This design was run with a modified .lib file in place of the original IHP SG13G2 PDK's. Gate delays, capacitances and power were changed (see the excerpt below), so these are not the results of the original IHP SG13G2. The PDK's .lef, .gds and wire RC files are unchanged.

===== src/rtl/bin2onehot_stim_if.sv =====
// Request/response bundle for the bin2onehot_stim tap decoder and sweeper.
// The master drives decode/sweep requests; the slave (the decoder) returns the tap pattern and status.
interface bin2onehot_stim_if #(
    parameter int WIDTH = 175,
    parameter int IDX_W = 8
);
    logic             start;
    logic [IDX_W-1:0] index_in;
    logic             index_valid;
    logic             index_ready;
    logic [WIDTH-1:0] one_hot;
    logic             one_hot_valid;
    logic [IDX_W-1:0] cur_index;
    logic             busy;
    logic             done;
    logic             err;

    modport master (
        output start, index_in, index_valid,
        input  index_ready, one_hot, one_hot_valid, cur_index, busy, done, err
    );

    modport slave (
        input  start, index_in, index_valid,
        output index_ready, one_hot, one_hot_valid, cur_index, busy, done, err
    );
endinterface


===== src/rtl/bin2onehot_stim.sv =====
// Binary tap index to registered one-hot delay-line pattern, plus an autonomous sweep across all taps.
// Define BIN2OH_THERMO_EN to emit a thermometer code (bits [index:0] set) instead of one-hot.
module bin2onehot_stim #(
    parameter int WIDTH = 175,
    parameter int IDX_W = 8,
    parameter int HOLD  = 4
) (
    input logic              clk,
    input logic              rst,
    bin2onehot_stim_if.slave bus
);

    localparam int CNT_W = (HOLD > 1) ? $clog2(HOLD) : 1;
    localparam logic [WIDTH-1:0] FIRST_TAP = WIDTH'(1);

    typedef enum logic [1:0] {
        IDLE,
        SWEEP,
        FINISH
    } state_t;

    state_t           state_q, state_d;
    logic [CNT_W-1:0] holdCnt_q, holdCnt_d;
    logic [WIDTH-1:0] oneHot_q, oneHot_d;
    logic [IDX_W-1:0] curIndex_q, curIndex_d;
    logic             valid_q, valid_d;
    logic             busy_q, busy_d;
    logic             done_q, done_d;
    logic             err_q, err_d;

    logic             indexReady;
    logic             inRange;
    logic [WIDTH-1:0] decoded;
    logic [WIDTH-1:0] shifted;

    assign indexReady = (state_q == IDLE) && !bus.start;
    assign inRange    = bus.index_in < IDX_W'(WIDTH);

    // Thermometer mode fills from bit 0; the subtraction only matters when inRange holds.
`ifdef BIN2OH_THERMO_EN
    assign decoded = {WIDTH{1'b1}} >> (IDX_W'(WIDTH - 1) - bus.index_in);
    assign shifted = {oneHot_q[WIDTH-2:0], 1'b1};
`else
    assign decoded = FIRST_TAP << bus.index_in;
    assign shifted = {oneHot_q[WIDTH-2:0], 1'b0};
`endif

    always_ff @(posedge clk) begin
        if (rst) begin
            state_q    <= IDLE;
            holdCnt_q  <= '0;
            oneHot_q   <= '0;
            curIndex_q <= '0;
            valid_q    <= 1'b0;
            busy_q     <= 1'b0;
            done_q     <= 1'b0;
            err_q      <= 1'b0;
        end else begin
            state_q    <= state_d;
            holdCnt_q  <= holdCnt_d;
            oneHot_q   <= oneHot_d;
            curIndex_q <= curIndex_d;
            valid_q    <= valid_d;
            busy_q     <= busy_d;
            done_q     <= done_d;
            err_q      <= err_d;
        end
    end

    always_comb begin
        state_d    = state_q;
        holdCnt_d  = holdCnt_q;
        oneHot_d   = oneHot_q;
        curIndex_d = curIndex_q;
        valid_d    = 1'b0;
        busy_d     = busy_q;
        done_d     = 1'b0;
        err_d      = 1'b0;

        case (state_q)
            IDLE: begin
                busy_d = 1'b0;
                // start wins over a simultaneous decode request because index_ready drops with start.
                if (bus.start) begin
                    state_d    = SWEEP;
                    holdCnt_d  = '0;
                    oneHot_d   = FIRST_TAP;
                    curIndex_d = '0;
                    valid_d    = 1'b1;
                    busy_d     = 1'b1;
                end else if (bus.index_valid) begin
                    if (inRange) begin
                        oneHot_d   = decoded;
                        curIndex_d = bus.index_in;
                        valid_d    = 1'b1;
                    end else begin
                        oneHot_d = '0;
                        err_d    = 1'b1;
                    end
                end
            end

            SWEEP: begin
                valid_d = 1'b1;
                busy_d  = 1'b1;
                if (holdCnt_q == CNT_W'(HOLD - 1)) begin
                    holdCnt_d = '0;
                    if (curIndex_q == IDX_W'(WIDTH - 1)) begin
                        state_d  = FINISH;
                        oneHot_d = '0;
                        valid_d  = 1'b0;
                        busy_d   = 1'b0;
                        done_d   = 1'b1;
                    end else begin
                        curIndex_d = curIndex_q + IDX_W'(1);
                        oneHot_d   = shifted;
                    end
                end else begin
                    holdCnt_d = holdCnt_q + CNT_W'(1);
                end
            end

            FINISH: begin
                state_d = IDLE;
                busy_d  = 1'b0;
            end

            default: begin
                state_d = IDLE;
                busy_d  = 1'b0;
            end
        endcase
    end

    assign bus.index_ready   = indexReady;
    assign bus.one_hot       = oneHot_q;
    assign bus.one_hot_valid = valid_q;
    assign bus.cur_index     = curIndex_q;
    assign bus.busy          = busy_q;
    assign bus.done          = done_q;
    assign bus.err           = err_q;

endmodule

===== src/flat_wrapper.sv =====
// flat-port wrapper written by rule: the top's interface ports become plain ports
module bin2onehot_stim_flat 
#(
    parameter int WIDTH = 175,
    parameter int IDX_W = 8,
    parameter int HOLD  = 4
)
  (clk, rst, bus_start, bus_index_in, bus_index_valid, bus_index_ready, bus_one_hot, bus_one_hot_valid, bus_cur_index, bus_busy, bus_done, bus_err);
  bin2onehot_stim_if #(.WIDTH(WIDTH), .IDX_W(IDX_W)) bus_i ();
  input logic clk;
  input logic rst;
  input wire logic [$bits(bus_i.start)-1:0] bus_start;
  input wire logic [$bits(bus_i.index_in)-1:0] bus_index_in;
  input wire logic [$bits(bus_i.index_valid)-1:0] bus_index_valid;
  output wire logic [$bits(bus_i.index_ready)-1:0] bus_index_ready;
  output wire logic [$bits(bus_i.one_hot)-1:0] bus_one_hot;
  output wire logic [$bits(bus_i.one_hot_valid)-1:0] bus_one_hot_valid;
  output wire logic [$bits(bus_i.cur_index)-1:0] bus_cur_index;
  output wire logic [$bits(bus_i.busy)-1:0] bus_busy;
  output wire logic [$bits(bus_i.done)-1:0] bus_done;
  output wire logic [$bits(bus_i.err)-1:0] bus_err;
  assign bus_i.start = bus_start;
  assign bus_i.index_in = bus_index_in;
  assign bus_i.index_valid = bus_index_valid;
  assign bus_index_ready = bus_i.index_ready;
  assign bus_one_hot = bus_i.one_hot;
  assign bus_one_hot_valid = bus_i.one_hot_valid;
  assign bus_cur_index = bus_i.cur_index;
  assign bus_busy = bus_i.busy;
  assign bus_done = bus_i.done;
  assign bus_err = bus_i.err;
  bin2onehot_stim #(.WIDTH(WIDTH), .IDX_W(IDX_W), .HOLD(HOLD)) u_core (.clk(clk), .rst(rst), .bus(bus_i));
endmodule

===== config.mk =====
export PLATFORM = ihp-sg13g2
export DESIGN_NAME = bin2onehot_stim_flat
export DESIGN_NICKNAME = d
export VERILOG_FILES = /design/src/rtl/bin2onehot_stim_if.sv /design/src/rtl/bin2onehot_stim.sv /design/src/flat_wrapper.sv
export SDC_FILE = /design/constraint.sdc
export NUM_CORES = 1
export LEC_CHECK = 0
export BUFFER_PORTS_ARGS = -buffer_cell sg13g2_buf_2
export CORE_MARGIN = 24
export CORE_UTILIZATION = 60
export CTS_CLUSTER_SIZE = 5
export DETAILED_ROUTE_END_ITERATION = 10
export LIB_FILES = /design/modified/sg13g2_stdcell_typ_1p20V_25C.lib
export PLACE_DENSITY = 0.92
export SETUP_SLACK_MARGIN = 0.2
export SYNTH_ARGS = -nofsm -noshare
export SYNTH_HDL_FRONTEND = slang
export SYNTH_SLANG_ARGS = --single-unit

===== constraint.sdc =====
create_clock -name clk -period 2.15 [get_ports clk]
set_clock_uncertainty 0.05 [all_clocks]
set_input_delay 0.1075 -clock clk [delete_from_list [all_inputs] [get_ports clk]]
set_output_delay 0.1075 -clock clk [all_outputs]
set_load 0.01 [all_outputs]

===== ihp-sg13g2_excerpts/config.mk =====
# From ihp-sg13g2/config.mk (excerpt)
# A value set with ?= is a default, which the design's own settings replace.
export DONT_USE_CELLS += \
sg13g2_lgcp_1 \
sg13g2_sighold \
sg13g2_slgcp_1 \
sg13g2_dfrbp_2
export IO_PLACER_V ?= Metal2
export IO_PLACER_H ?= Metal3
export MIN_ROUTING_LAYER    ?= Metal2
export MAX_ROUTING_LAYER    ?= Metal5

===== ihp-sg13g2_excerpts/tech.lef =====
# From ihp-sg13g2/lef/sg13g2_tech.lef (excerpt)
LAYER Metal2
  TYPE ROUTING ;
  DIRECTION VERTICAL ;
  PITCH 0.48 ;
  WIDTH 0.20 ;
END Metal2
LAYER Metal3
  TYPE ROUTING ;
  DIRECTION HORIZONTAL ;
  PITCH 0.42 ;
  WIDTH 0.20 ;
END Metal3
LAYER Metal4
  TYPE ROUTING ;
  DIRECTION VERTICAL ;
  PITCH 0.48 ;
  WIDTH 0.20 ;
END Metal4
LAYER Metal5
  TYPE ROUTING ;
  DIRECTION HORIZONTAL ;
  PITCH 0.42 ;
  WIDTH 0.20 ;
END Metal5
# From ihp-sg13g2/lef/sg13g2_stdcell.lef (excerpt)
SITE CoreSite
  CLASS CORE ;
  SIZE 0.48 BY 3.78 ;
END CoreSite

===== ihp-sg13g2_excerpts/setRC.tcl =====
# From ihp-sg13g2/setRC.tcl (excerpt)
# kohm/um and pF/um, for estimates until the routed wires are extracted.
set_layer_rc -layer Metal2 -resistance 2.53519E-03 -capacitance 1.69121E-04
set_layer_rc -layer Metal3 -resistance 1.54329E-03 -capacitance 1.82832E-04
set_layer_rc -layer Metal4 -resistance 6.31424E-04 -capacitance 1.66454E-04
set_layer_rc -layer Metal5 -resistance 6.84051E-04 -capacitance 8.57431E-05
set_wire_rc -signal -resistance 2.07259E-03 -capacitance 1.73072E-04
set_wire_rc -clock -resistance 2.48603E-03 -capacitance 1.44812E-04

===== ihp-sg13g2_excerpts/modified/cells.lib =====
/* Modified .lib (not the original IHP SG13G2 values) */
/* An excerpt, not the whole library; the values are the modified ones that the flow read. Cells:
   for some kinds of gate, the type with the most instances after synthesis of run 1. It also covers
   part of the worst setup path after layout of run 1. Some of that path's arcs have their delay
   table, with only the index points near the path's slews and loads. Of an arc's conditions, only
   those that set its delay on the path are kept. The other tables are samples, cut to their first
   index points. Everything else is left out. */
/* /design/modified/sg13g2_stdcell_typ_1p20V_25C.lib (modified) */
library (sg13g2_stdcell_typ_1p20V_25C) {
  delay_model : table_lookup;
  capacitive_load_unit (1,pf);
  leakage_power_unit : "1pW";
  time_unit : "1ns";
  voltage_unit : "1V";
  nom_voltage : 1.2;
  power_lut_template (POWER_7x7ds1) {
    variable_1 : input_transition_time;
    variable_2 : total_output_net_capacitance;
  }
  lu_table_template (TIMING_DELAY_7x7ds1) {
    variable_1 : input_net_transition;
    variable_2 : total_output_net_capacitance;
  }
  power_lut_template (passive_POWER_7x1ds1) {
    variable_1 : input_transition_time;
  }
  cell (sg13g2_a221oi_1) {
    area : 14.5152;
    cell_leakage_power : 132.599;
    pin (Y) {
      direction : "output";
      function : "!((A1*A2)+(B1*B2)+C1)";
      timing () {
        related_pin : "A2";
        timing_sense : negative_unate;
        timing_type : combinational;
        when : "(A1 * B1 * !B2 * !C1)";
        cell_rise (TIMING_DELAY_7x7ds1) {
          index_1 ("0.0186, 0.0966");
          index_2 ("0.001, 0.0234, 0.039");
          values ( \
            "0.109131, 0.292817, 0.419068", \
            "0.136977, 0.321819, 0.448261" \
          );
        }
      }
      internal_power () {
        related_pin : "C1";
        rise_power (POWER_7x7ds1) {
          index_1 ("0.0186, 0.0966, 0.174");
          index_2 ("0.001, 0.0234, 0.039");
          values ( \
            "0.00405965, 0.00440003, 0.00440117", \
            "0.00390357, 0.0041397, 0.00417738", \
            "0.0040502, 0.00414509, 0.00411256" \
          );
        }
      }
    }
    pin (A1) {
      direction : "input";
      capacitance : 0.00299622;
      rise_capacitance : 0.00297066;
      fall_capacitance : 0.00302177;
    }
    pin (A2) {
      direction : "input";
      capacitance : 0.00303249;
      rise_capacitance : 0.00308127;
      fall_capacitance : 0.00298373;
    }
    pin (B1) {
      direction : "input";
      capacitance : 0.00295378;
      rise_capacitance : 0.00294537;
      fall_capacitance : 0.00296218;
    }
    pin (B2) {
      direction : "input";
      capacitance : 0.0030508;
      rise_capacitance : 0.0031161;
      fall_capacitance : 0.0029855;
    }
    pin (C1) {
      direction : "input";
      capacitance : 0.00288446;
      rise_capacitance : 0.0029627;
      fall_capacitance : 0.00280621;
    }
  }
  cell (sg13g2_and4_1) {
    area : 14.5152;
    cell_leakage_power : 63.8018;
    pin (X) {
      direction : "output";
      function : "(A*B*C*D)";
      timing () {
        related_pin : "A";
        timing_sense : positive_unate;
        timing_type : combinational;
        cell_rise (TIMING_DELAY_7x7ds1) {
          index_1 ("0.0186, 0.0966");
          index_2 ("0.001, 0.0234");
          values ( \
            "0.0944399, 0.163219", \
            "0.119404, 0.188753" \
          );
        }
      }
    }
    pin (A) {
      direction : "input";
      capacitance : 0.00225128;
      rise_capacitance : 0.00223858;
      fall_capacitance : 0.00226398;
    }
    pin (B) {
      direction : "input";
      capacitance : 0.002371;
      rise_capacitance : 0.00240375;
      fall_capacitance : 0.00233824;
    }
    pin (C) {
      direction : "input";
      capacitance : 0.00236663;
      rise_capacitance : 0.00240822;
      fall_capacitance : 0.00232504;
    }
    pin (D) {
      direction : "input";
      capacitance : 0.00237419;
      rise_capacitance : 0.00242475;
      fall_capacitance : 0.00232362;
    }
  }
  cell (sg13g2_buf_1) {
    area : 7.2576;
    cell_leakage_power : 43.0236;
    pin (X) {
      direction : "output";
      function : "A";
      timing () {
        related_pin : "A";
        timing_sense : positive_unate;
        timing_type : combinational;
        cell_fall (TIMING_DELAY_7x7ds1) {
          index_1 ("0.0186, 0.0966, 0.174");
          index_2 ("0.0234, 0.039");
          values ( \
            "0.0981808, 0.129924", \
            "0.129344, 0.161147", \
            "0.148752, 0.180655" \
          );
        }
      }
    }
    pin (A) {
      direction : "input";
      capacitance : 0.00230866;
      rise_capacitance : 0.00233858;
      fall_capacitance : 0.00227873;
    }
  }
  cell (sg13g2_dfrbpq_1) {
    area : 48.9888;
    cell_leakage_power : 234.837;
    pin (Q) {
      direction : "output";
      function : "IQ";
      timing () {
        related_pin : "CLK";
        timing_sense : non_unate;
        timing_type : rising_edge;
        cell_rise (TIMING_DELAY_7x7ds1) {
          index_1 ("0.0186, 0.0966, 0.174");
          index_2 ("0.0234, 0.039");
          values ( \
            "0.325687, 0.389362", \
            "0.381762, 0.445607", \
            "0.419318, 0.483146" \
          );
        }
      }
    }
    pin (CLK) {
      direction : "input";
      capacitance : 0.00246502;
      rise_capacitance : 0.00264272;
      fall_capacitance : 0.00225769;
      internal_power () {
        rise_power (passive_POWER_7x1ds1) {
          index_1 ("0.0186, 0.0966");
          values ( \
            "0.0109363, 0.0105539" \
          );
        }
      }
    }
    pin (D) {
      direction : "input";
      capacitance : 0.00126346;
      rise_capacitance : 0.00125448;
      fall_capacitance : 0.00127245;
    }
    pin (RESET_B) {
      direction : "input";
      capacitance : 0.00452713;
      rise_capacitance : 0.00453597;
      fall_capacitance : 0.00451976;
    }
    ff (IQ,IQN) {
      clear : "RESET_B'";
      clocked_on : "CLK";
      next_state : "D";
    }
  }
  cell (sg13g2_inv_1) {
    area : 5.4432;
    cell_leakage_power : 44.7323;
    pin (Y) {
      direction : "output";
      function : "!(A)";
      timing () {
        related_pin : "A";
        timing_sense : negative_unate;
        timing_type : combinational;
        cell_rise (TIMING_DELAY_7x7ds1) {
          index_1 ("0.0186, 0.0966");
          index_2 ("0.001, 0.0234");
          values ( \
            "0.0197421, 0.081501", \
            "0.0382401, 0.122284" \
          );
        }
      }
    }
    pin (A) {
      direction : "input";
      capacitance : 0.00260938;
      rise_capacitance : 0.00265647;
      fall_capacitance : 0.0025623;
    }
  }
  cell (sg13g2_nand2_1) {
    area : 7.2576;
    cell_leakage_power : 52.8096;
    pin (Y) {
      direction : "output";
      function : "!(A*B)";
    }
    pin (A) {
      direction : "input";
      capacitance : 0.00210673;
      rise_capacitance : 0.00213718;
      fall_capacitance : 0.00207628;
    }
    pin (B) {
      direction : "input";
      capacitance : 0.00217403;
      rise_capacitance : 0.0022601;
      fall_capacitance : 0.00208795;
    }
  }
  cell (sg13g2_nand4_1) {
    area : 10.8864;
    pin (Y) {
      direction : "output";
      function : "!(A*B*C*D)";
      timing () {
        related_pin : "C";
        timing_sense : negative_unate;
        timing_type : combinational;
        cell_fall (TIMING_DELAY_7x7ds1) {
          index_1 ("0.0966, 0.174");
          index_2 ("0.001, 0.0234");
          values ( \
            "0.123711, 0.33878", \
            "0.14486, 0.369541" \
          );
        }
      }
    }
    pin (A) {
      direction : "input";
      capacitance : 0.00209585;
      rise_capacitance : 0.0021188;
      fall_capacitance : 0.00207289;
    }
    pin (B) {
      direction : "input";
      capacitance : 0.00219755;
      rise_capacitance : 0.0022681;
      fall_capacitance : 0.00212699;
    }
    pin (C) {
      direction : "input";
      capacitance : 0.00221122;
      rise_capacitance : 0.00229105;
      fall_capacitance : 0.0021314;
    }
    pin (D) {
      direction : "input";
      capacitance : 0.00218952;
      rise_capacitance : 0.00227853;
      fall_capacitance : 0.00210052;
    }
  }
  cell (sg13g2_nor2_1) {
    area : 7.2576;
    cell_leakage_power : 36.4863;
    pin (Y) {
      direction : "output";
      function : "!(A+B)";
      internal_power () {
        related_pin : "B";
        rise_power (POWER_7x7ds1) {
          index_1 ("0.0186, 0.0966, 0.174");
          index_2 ("0.001, 0.0234");
          values ( \
            "0.00161027, 0.00191146", \
            "0.00155014, 0.00172886", \
            "0.00166122, 0.00171292" \
          );
        }
      }
    }
    pin (A) {
      direction : "input";
      capacitance : 0.00212848;
      rise_capacitance : 0.00210853;
      fall_capacitance : 0.00214843;
    }
    pin (B) {
      direction : "input";
      capacitance : 0.00204334;
      rise_capacitance : 0.00209494;
      fall_capacitance : 0.00199174;
    }
  }
  cell (sg13g2_nor3_1) {
    area : 9.072;
    pin (Y) {
      direction : "output";
      function : "!(A+B+C)";
      timing () {
        related_pin : "B";
        timing_sense : negative_unate;
        timing_type : combinational;
        cell_fall (TIMING_DELAY_7x7ds1) {
          index_1 ("0.0186, 0.0966, 0.174");
          index_2 ("0.001, 0.0234, 0.039");
          values ( \
            "0.0339266, 0.0952453, 0.136595", \
            "0.0688576, 0.153035, 0.197435", \
            "0.0885186, 0.196794, 0.248799" \
          );
        }
      }
    }
    pin (A) {
      direction : "input";
      capacitance : 0.00210769;
      rise_capacitance : 0.00207909;
      fall_capacitance : 0.00213627;
    }
    pin (B) {
      direction : "input";
      capacitance : 0.00211558;
      rise_capacitance : 0.00210885;
      fall_capacitance : 0.00212232;
    }
    pin (C) {
      direction : "input";
      capacitance : 0.00202913;
      rise_capacitance : 0.00208333;
      fall_capacitance : 0.00197494;
    }
  }
  cell (sg13g2_o21ai_1) {
    area : 9.072;
    cell_leakage_power : 63.32;
    pin (Y) {
      direction : "output";
      function : "!((A1+A2)*B1)";
      timing () {
        related_pin : "A1";
        timing_sense : negative_unate;
        timing_type : combinational;
        cell_rise (TIMING_DELAY_7x7ds1) {
          index_1 ("0.0186, 0.0966");
          index_2 ("0.001, 0.0234, 0.039");
          values ( \
            "0.0668415, 0.223627, 0.330984", \
            "0.0953483, 0.256032, 0.363672" \
          );
        }
      }
    }
    pin (A1) {
      direction : "input";
      capacitance : 0.00229265;
      rise_capacitance : 0.00235564;
      fall_capacitance : 0.00222967;
    }
    pin (A2) {
      direction : "input";
      capacitance : 0.00227161;
      rise_capacitance : 0.00239873;
      fall_capacitance : 0.00214449;
    }
    pin (B1) {
      direction : "input";
      capacitance : 0.00218255;
      rise_capacitance : 0.00224374;
      fall_capacitance : 0.00212136;
    }
  }
  cell (sg13g2_or2_1) {
    area : 9.072;
    cell_leakage_power : 96.5118;
    pin (X) {
      direction : "output";
      function : "(A+B)";
      timing () {
        related_pin : "A";
        timing_sense : positive_unate;
        timing_type : combinational;
        cell_rise (TIMING_DELAY_7x7ds1) {
          index_1 ("0.0186, 0.0966, 0.174");
          index_2 ("0.001, 0.0234");
          values ( \
            "0.0501664, 0.108883", \
            "0.0832421, 0.142425", \
            "0.104572, 0.164529" \
          );
        }
      }
    }
    pin (A) {
      direction : "input";
      capacitance : 0.00212313;
      rise_capacitance : 0.002115;
      fall_capacitance : 0.00213124;
    }
    pin (B) {
      direction : "input";
      capacitance : 0.00197552;
      rise_capacitance : 0.00202011;
      fall_capacitance : 0.00193093;
    }
  }
  cell (sg13g2_tiehi) {
    area : 7.2576;
    cell_leakage_power : 30.775;
    pin (L_HI) {
      direction : "output";
      function : "1";
    }
  }
  cell (sg13g2_xnor2_1) {
    area : 14.5152;
    cell_leakage_power : 116.86;
    pin (Y) {
      direction : "output";
      function : "!(A^B)";
      timing () {
        related_pin : "A";
        timing_sense : non_unate;
        timing_type : combinational;
        cell_rise (TIMING_DELAY_7x7ds1) {
          index_1 ("0.0186, 0.0966");
          index_2 ("0.001, 0.0234, 0.039");
          values ( \
            "0.0511323, 0.17523, 0.259766", \
            "0.0770215, 0.205468, 0.290346" \
          );
        }
      }
    }
    pin (A) {
      direction : "input";
      capacitance : 0.00550935;
      rise_capacitance : 0.00554188;
      fall_capacitance : 0.00547683;
    }
    pin (B) {
      direction : "input";
      capacitance : 0.00498654;
      rise_capacitance : 0.00500742;
      fall_capacitance : 0.00496567;
    }
  }
}

Results with the modified .lib:
=== The excerpt's cells in the synthesized netlist of run 1 ===
{| class="wikitable"
|+ Instances and area
! library cell !! count !! total area (sq um)
|-
| nor2_1 || 235 || 1,705.5
|-
| dfrbpq_1 || 191 || 9,356.9
|-
| nor3_1 || 188 || 1,705.5
|-
| a221oi_1 || 180 || 2,612.7
|-
| buf_1 || 57 || 413.7
|-
| nand2_1 || 27 || 196.0
|-
| inv_1 || 11 || 59.9
|-
| o21ai_1 || 10 || 90.7
|-
| and4_1 || 5 || 72.6
|-
| nand4_1 || 3 || 32.7
|-
| xnor2_1 || 2 || 29.0
|-
| or2_1 || 2 || 18.1
|-
| tiehi || 1 || 7.3
|-
| other types (18) || 122 || 1,616.5
|-
| all cells || 1,034 || 17,917.1
|}

=== Worst setup path after layout of run 1, arc by arc ===
Extracted parasitics: loads include the wires, and delays are computed at the effective capacitance, not at the whole load.

* Path type: flip-flop to flip-flop
* Clock arrival at the launching flip-flop: 0.3380 ns

{| class="wikitable"
|+ Arcs
! library cell !! timing arc !! edge in and out !! input wire delay (ns) !! slew at the input (ns) !! fanout !! load capacitance (pF) !! cell delay (ns) !! output arrival (ns)
|-
| dfrbpq_1 || CLK -> Q || rise -> rise || 0.0000 || 0.0241 || 5 || 0.0237 || 0.3306 || 0.6686
|-
| nand4_1 || C -> Y || rise -> fall || 0.0002 || 0.1499 || 1 || 0.0067 || 0.1948 || 0.8636
|-
| nor4_2 || C -> Y || fall -> rise || 0.0001 || 0.1379 || 2 || 0.0148 || 0.2588 || 1.1225
|-
| nor2_2 || A -> Y || rise -> fall || 0.0003 || 0.2305 || 2 || 0.0092 || 0.1160 || 1.2388
|-
| buf_1 || A -> X || fall -> fall || 0.0000 || 0.0758 || 3 || 0.0250 || 0.1239 || 1.3627
|-
| buf_1 || A -> X || fall -> fall || 0.0010 || 0.0765 || 8 || 0.0344 || 0.1434 || 1.5071
|-
| buf_1 || A -> X || fall -> fall || 0.0007 || 0.1021 || 6 || 0.0284 || 0.1408 || 1.6485
|-
| a221oi_1 || A2 -> Y || fall -> rise || 0.0004 || 0.0859 || 1 || 0.0100 || 0.2077 || 1.8566
|-
| nor3_1 || B -> Y || rise -> fall || 0.0002 || 0.1725 || 1 || 0.0054 || 0.1096 || 1.9664
|}

* Arrival time: 1.9665 ns
* Data required time: 2.2446 ns
* Setup slack: 0.2782 ns

Results with the modified .lib:
==> impl_metrics.toml, run 1 <==
[clock_tree]
clkTransAtPathRegs_ns = 0.02
numCtsBuffers = 49
cts.sinks = 191
htree_levels = 5
cts_tree = "done"
clockBufferDepth = 3
clock_latency_ns = 0.34
clockRootBuffer = "buf_8"

[power]
p_leak_uw = 0.290
p_per_area_nw_per_um2 = 395
peakVddDrop_v = 0.0123

[floorplan]
die-area_um2 = 48800
taps = 0
coreArea_um2 = 29400
io_pins = 200
die_w_um = 221
fp-row-count = 45
start_util = 0.610
die_y_um = 221

[worst_setup_path]
r2r_start = "u_core.bus.cur_index[3]"
regToRegEndpoint = "u_core.bus.one_hot[103]"
worstRegToRegCells = 8
crit_type = "register to register"
worstPathRequired_ns = 2.24
r2r_slack_ns = 0.28
worstPathMaxFanout = 8
endpoint_kind = "register"
critical_path_arrival_ns = 1.97
startpoint_type = "register"
startpoint = "u_core.bus.cur_index[3]"

[timing]
final.period_utilization = 0.871
hold_viol = 0
max-slew-margin-rel = 0.811
holdWs_ns = 0.0359
drv_slew = 0
drv_fanout = 1
fin_tns_setup_ns = 0
min_period_ns = 1.87
rsz0062_at_grt = "true"
worst_slew_pin_slew_ns = 0.475
clock.fmax_ghz = 0.534
setup_viol = 0

[min_path]
hold_path_class = "input pin to register"
whs_path_depth = 3
worstHoldStart = "bus_start"
hold_end = "u_core.bus.one_hot[0]"

[detailed_routing]
num_vias = 10000
wl_per_cell_um = 30.5
metal3RoutedLength_um = 20200
wl_um = 46700
drc = 0
wl_metal4_um = 3770
routedLengthmetal2_um = 22800
vias_per_cell = 6.55
final_antenna_net_count = 0
drt_iter0_markers = 1042
first_pass_iters = 6

[layout]
drive_gt1_frac = 0.186
final_cell_mix = "nor2_1, buf_2, tiehi, dfrbpq_1, nor3_1"
final_common_cell = "nor2_1"
syn2layout_area_growth_pct = 26.3
fillCellCount = 1228
fin_nets = 1545
num_antenna_cells = 0
fin_area_um2 = 22600

[global_routing]
overflow = 0
grt_pass1_wl_um = 70700
grtUsageTotal = 0.126
grt_max_degree = 17
grt_pass1_vias = 9674
grt_antenna_before_repair = 0

[yosys]
avgSynthCellArea_um2 = 17.3
syn_inst = 1034
seq_area_frac_synth = 0.522
synth.distinct_cells = 31
synthFlopType = "dfrbpq_1"
synth_seq_cells = 191
netlist_area_um2 = 17900
synth_warnings = 1

[run_status]
outcome = "finished, violations left"
violations = "max-fanout violations"

[placed_design]
gp_congestion = 0.580
io_buffers = 199
placedInstanceArea_um2 = 21000
dp_hpwl_um = 36000

[run]
maxCapViolCount = 0
[worst max-delay path by stage]
stage,endpoint,slack [ns],cells past startpoint
floorplan,u_core.bus.one_hot[134],0.73,9
global placement,u_core.bus.one_hot[104],0.38,8
detailed placement,u_core.bus.one_hot[157],0.21,8
CTS,u_core.bus.one_hot[157],0.26,10
global route,u_core.bus.cur_index[3],0.17,8
finish,u_core.bus.one_hot[103],0.28,8
[repair_timing]
| action | in CTS | in global routing |
|---|---|---|
| hold buffers | 3 | 0 |
| endpoints found under the setup margin | 3 | 101 |
| gates resized for setup | 0 | 5 |
| setup buffers | 3 | 10 |
| pin swaps | 1 | 4 |
| hold endpoints to repair | 5 | 0 |
[registers in the layout (all words and copies together) (netlist names)]
| signal | count |
|---|---|
| u_core.bus.one_hot_valid | 1 |
| u_core.bus.err | 1 |
| u_core.bus.one_hot | 175 |
| u_core.bus.done | 1 |
| u_core.bus.busy | 1 |
| u_core.bus.cur_index | 8 |
| u_core.holdCnt_q | 2 |
| u_core.state_q | 2 |
[report_power, final]
part | internal [uW] | total, uW | switching, uW
combinational | 305 | 876 | 570
clock | 1830 | 2860 | 1030
sequential | 5070 | 5210 | 140
[per-stage QoR]
stage	instances	power, uW	utilization	setup slack (ns)
global placement	1465	6040	0.713	0.385
CTS	1522	8950	0.767	0.261
floorplan	1224	5710	-	0.732
global route	1532	9230	0.770	0.169
finish	1532	8950	0.770	0.278
detailed placement	1466	6080	0.713	0.209
[worst max-delay path: stages (launching register included)]
cell and delay (ns):
dfrbpq_1 0.33, nand4_1 0.19, nor4_2 0.26, nor2_2 0.12
buf_1 0.12, buf_1 0.14, buf_1 0.14, a221oi_1 0.21
nor3_1 0.11
[cell usage after synthesis, drive strengths merged (2+ instances only)]
master  number  area, um2
nor4         4       76.2
nand3        6       54.4
buf        128       1470
and2         3       27.2
nand2       27        196
and3         2       25.4
a21o         2       25.4
nand4        3       32.7
nor2       238       1740
nor3       192       1770
a22oi        3       32.5
o21ai       10       90.7
a21oi        9       81.6
dfrbpq     191       9360
xnor2        2       29.0
nor2b        6       58.1
and4         5       72.6
nand2b       8       72.6
a221oi     180       2610
inv         11       59.9
or2          2       18.1
[cell type report]
| class | instances | area, um2 | area share |
|---|---|---|---|
| flip-flops and latches | 191 | 9360 | 0.414 |
| multi-input cells | 703 | 7030 | 0.311 |
| repair buffers | 386 | 3290 | 0.145 |
| clock buffers | 49 | 1500 | 0.0664 |
| tie cells | 191 | 1390 | 0.0612 |
| inverters | 11 | 59.9 | 0.00265 |
| clock inverters | 1 | 5.44 | 0.000240 |
[routing by layer]
| layer | global-route usage | share of wire |
|---|---|---|
| Metal4 | 0.00865 | 0.081 |
| Metal3 | 0.191 | 0.43 |
| Metal5 | 0 | 0 |
| Metal2 | 0.317 | 0.49 |
[kinds of logic after synthesis]
| logic type | share of synthesized area |
|---|---|
| AO/OA/AOI/OAI | 0.159 |
| XOR/XNOR | 0.00162 |
| other | 0.000405 |
| flip-flops | 0.522 |
| buffers and inverters | 0.0852 |
| AND/OR/NAND/NOR | 0.232 |
Note: power is estimated with default switching activity, not from simulation.
==> inputs of run 2 (changes only) <==
==> constraint.sdc (replaced) <==
create_clock -name clk -period 2.15 [get_ports clk]
set_clock_uncertainty 0.05 [all_clocks]
set_input_delay 0.215 -clock clk [delete_from_list [all_inputs] [get_ports clk]]
set_output_delay 0.215 -clock clk [all_outputs]
set_load 0.01 [all_outputs]
Results with the modified .lib:
==> impl_metrics.toml, run 2 (synthesis results as in run 1) <==
[run_status]
outcome = "finished, violations left"
violations = "max-fanout violations"

[layout]
multi_input_area_um2 = 7040
fillCellCount = 1237
syn2layout_area_growth_pct = 26.1
num_antenna_cells = 0
final_cell_mix = "nor2_1, buf_2, tiehi, dfrbpq_1, nor3_1"
drive_gt1_frac = 0.181
fin_nets = 1550
largest_register_ff_count = 175
seq_area_um2 = 9360
final_common_cell = "nor2_1"

[timing]
fin_tns_setup_ns = 0
hold_viol = 0
clock.fmax_ghz = 0.528
final.period_utilization = 0.881
worst_slew_pin_slew_ns = 0.434
min_period_ns = 1.89
drv_fanout = 1
drv_slew = 0
rsz0062_at_grt = "false"
max-slew-margin-rel = 0.827
setup_viol = 0

[clock_tree]
clockBufferDepth = 3
cts_tree = "done"
clock_latency_ns = 0.33
numCtsBuffers = 49
clockRootBuffer = "buf_8"
cts.sinks = 191
htree_levels = 5
cts_hold_buf = 0
clkTransAtPathRegs_ns = 0.03

[worst_setup_path]
endpoint_kind = "register"
crit_type = "register to register"
startpoint_type = "register"
worstPathRequired_ns = 2.22
worstPathMaxFanout = 8
critical_path_arrival_ns = 1.97

[run]
maxCapViolCount = 0

[power]
power.total_uw = 8970
peakVddDrop_v = 0.0135
p_per_area_nw_per_um2 = 397
p_leak_uw = 0.290

[detailed_routing]
final_antenna_net_count = 0
drc = 0
first_pass_iters = 5
metal3RoutedLength_um = 19900
routedLengthmetal2_um = 23600
wl_metal4_um = 4160
wl_um = 47800
vias_per_cell = 6.61
drt_iter0_markers = 927
wl_per_cell_um = 31.1
num_vias = 10200

[floorplan]
fp-row-count = 45
io_pins = 200
start_util = 0.610
die_y_um = 221
die_w_um = 221
coreArea_um2 = 29400
die-area_um2 = 48800
taps = 0

[global_routing]
grt_pass1_vias = 9765
grt_antenna_before_repair = 0
grt_max_degree = 17
overflow = 0
grt_pass1_wl_um = 71400
grtUsageTotal = 0.127

[placed_design]
dp_hpwl_um = 36400
io_buffers = 199
gp_congestion = 0.582

[min_path]
hold_path_class = "input pin to register"
[run 2: final cells by class]
class | instances | area share
clock inverters | 1 | 0.000241
inverters | 11 | 0.00265
multi-input cells | 703 | 0.311
flip-flops and latches | 191 | 0.414
repair buffers | 391 | 0.144
clock buffers | 49 | 0.0666
tie cells | 191 | 0.0614
[run 2: what timing repair did]
item,in CTS,in global routing
gates cloned,0,0
gates resized for setup,0,3
setup buffers,1,15
endpoints found under the setup margin,1,122
hold endpoints to repair,0,0
pin swaps,1,5
[run 2: per-stage QoR]
stage	cell area [um2]	worst slack (ns)	hold slack (ns)	util	std cells
after global routing	22600	0.187	0.0415	0.769	1537
final	22600	0.256	0.0745	0.769	1537
after CTS	22500	0.202	0.0400	0.764	1522
after global placement	20900	0.298	0.370	0.712	1471
after floorplan	19300	0.732	0.287	-	1224
after detailed placement	20900	0.239	0.374	0.712	1471
[run 2: worst paths after layout]
check,depth (start not counted),from,slack [ns],end
min,3,bus_index_valid,0.07,u_core.bus.err
max reg2reg,9,u_core.state_q[0],0.26,u_core.bus.one_hot[10]
min reg2reg,2,u_core.bus.one_hot[174],0.39,u_core.bus.one_hot[174]
max,9,u_core.state_q[0],0.26,u_core.bus.one_hot[10]
[run 2: report_power, final]
group	total (uW)	internal, uW	switching, uW
registers	5210	5070	138
clock network	2880	1830	1050
logic	879	301	578
total	8970	7200	1760
[run 2: worst max-delay path, stage by stage (launching register included)]
cell	delay, ns
dfrbpq_2	0.31
nor2b_2	0.17
buf_2	0.09
a22oi_1	0.17
buf_1	0.11
buf_1	0.17
buf_1	0.18
buf_1	0.19
a221oi_1	0.09
nor3_1	0.16
[run 2: per-layer routing]
| metal | GRT usage | vias up | part of all wire |
|---|---|---|---|
| Metal4 | 0.0115 | 13 | 0.087 |
| Metal1 | - | 4811 | - |
| Metal2 | 0.330 | 4698 | 0.49 |
| Metal5 | 0 | - | 0.0028 |
| Metal3 | 0.185 | 630 | 0.42 |
==> inputs of run 3 (changes only) <==
--- a/config.mk
+++ b/config.mk
@@ -6,7 +6,7 @@
 export NUM_CORES = 1
 export LEC_CHECK = 0
 export BUFFER_PORTS_ARGS = -buffer_cell sg13g2_buf_2
-export CORE_MARGIN = 24
+export CORE_MARGIN = 22
 export CORE_UTILIZATION = 60
 export CTS_CLUSTER_SIZE = 5
 export DETAILED_ROUTE_END_ITERATION = 10
Results with the modified .lib:
==> impl_metrics.toml, run 3 (synthesis results as in run 1) <==
[layout]
syn2layout_area_growth_pct = 26.0
drive_gt1_frac = 0.188
final_common_cell = "nor2_1"
num_antenna_cells = 0
fin_area_um2 = 22600
final_cell_mix = "nor2_1, buf_2, dfrbpq_1, tiehi, nor3_1"
largest_register_ff_count = 175
fin_nets = 1538
layout.cells.non_filler = 1525

[timing]
min_period_ns = 1.86
fin_tns_setup_ns = 0
rsz0062_at_grt = "false"
final.period_utilization = 0.867
clock.fmax_ghz = 0.536
worst_slew_pin_slew_ns = 0.415
drv_fanout = 1
setup_viol = 0
max-slew-margin-rel = 0.835
hold_viol = 0
setup_ws_ns = 0.285
drv_slew = 0

[clock_tree]
htree_levels = 5
cts.sinks = 191
clockRootBuffer = "buf_8"
clock_latency_ns = 0.34
cts_tree = "done"
clkTransAtPathRegs_ns = 0.03
numCtsBuffers = 49
cts_hold_buf = 0
clockBufferDepth = 3

[min_path]
whs_path_depth = 3
hold_end = "u_core.bus.err"
worstHoldStart = "bus_index_valid"
hold_path_class = "input pin to register"

[power]
p_leak_uw = 0.291
peakVddDrop_v = 0.0107
p_per_area_nw_per_um2 = 398

[global_routing]
overflow = 0
grtUsageTotal = 0.129
grt_antenna_before_repair = 0
grt_max_degree = 17
grt_pass1_vias = 9883
grt_pass1_wl_um = 71100

[floorplan]
taps = 0
die_y_um = 217
fp-row-count = 45
coreArea_um2 = 29300
start_util = 0.611
die-area_um2 = 47000
die_w_um = 217
io_pins = 200

[detailed_routing]
drt_iter0_markers = 1019
wl_um = 47200
drc = 0
first_pass_iters = 5
num_vias = 10100
vias_per_cell = 6.61
final_antenna_net_count = 0
wl_per_cell_um = 30.9

[worst_setup_path]
worstPathMaxFanout = 8
worstPathRequired_ns = 2.22
crit_type = "register to register"
endpoint_kind = "register"
critical_path_arrival_ns = 1.93
regToRegEndpoint = "u_core.bus.one_hot[73]"
worstRegToRegCells = 8
startpoint_type = "register"
r2r_start = "u_core.state_q[0]"
r2r_slack_ns = 0.29

[placed_design]
dp_hpwl_um = 36000
gp_congestion = 0.555
placedInstanceArea_um2 = 21000
place_inst = 1468
io_buffers = 199
post-place-ws_ns = 0.314

[run_status]
violations = "max-fanout violations"
outcome = "finished, violations left"

[run]
maxCapViolCount = 0
run 3: per-layer routing:
layer   vias up  wire length (um)  share of wire  track usage
Metal5        -                36        0.00076            0
Metal3      622             20200           0.43        0.195
Metal2     4665             22900           0.48        0.325
Metal4       12              4100          0.087       0.0121
Metal1     4788                 -              -            -
run 3: power breakdown:
part,switching (uW),total (uW),internal (uW)
Clock,1070,2900,1830
Combinational,573,880,307
Sequential,141,5210,5070
run 3: worst max path at each step:
stage	start	slack, ns	end
floorplan	u_core.bus.cur_index[4]	0.73	u_core.bus.one_hot[134]
global placement	u_core.state_q[0]	0.44	u_core.bus.one_hot[35]
detailed placement	u_core.state_q[0]	0.31	u_core.bus.one_hot[115]
CTS	u_core.state_q[0]	0.28	u_core.bus.one_hot[115]
global route	u_core.state_q[0]	0.15	u_core.bus.one_hot[100]
finish	u_core.state_q[0]	0.29	u_core.bus.one_hot[73]
run 3: repair_timing:
action                                  in CTS  in global routing
resized for setup                            0                  4
endpoints found under the setup margin       0                 33
setup buffers                                0                  7
run 3: per-stage QoR:
| step | hold slack [ns] | total power, uW | util |
|---|---|---|---|
| after floorplan | 0.287 | 5710 | - |
| after global placement | 0.369 | 6050 | 0.717 |
| after detailed placement | 0.377 | 6090 | 0.717 |
| after CTS | 0.0129 | 8960 | 0.768 |
| after global routing | 0.0158 | 9260 | 0.770 |
| final | 0.0337 | 8990 | 0.770 |
run 3: final cells by class:
type	instances	area (um2)
Clock inverter	1	5.44
Multi-Input combinational cell	703	7040
Fill cell	1207	6730
Tie cell	191	1390
Inverter	11	59.9
Clock buffer	49	1500
Timing Repair Buffer	379	3230
Sequential cell	191	9360
run 3: critical path, cell delays in order, from the launching register on:
cell and delay [ns]:
dfrbpq_1 0.34, nor2b_2 0.30, nand2_1 0.17, nand2_2 0.16, buf_1 0.16, buf_1 0.14
buf_1 0.13, nor2_1 0.07, nor3_1 0.13
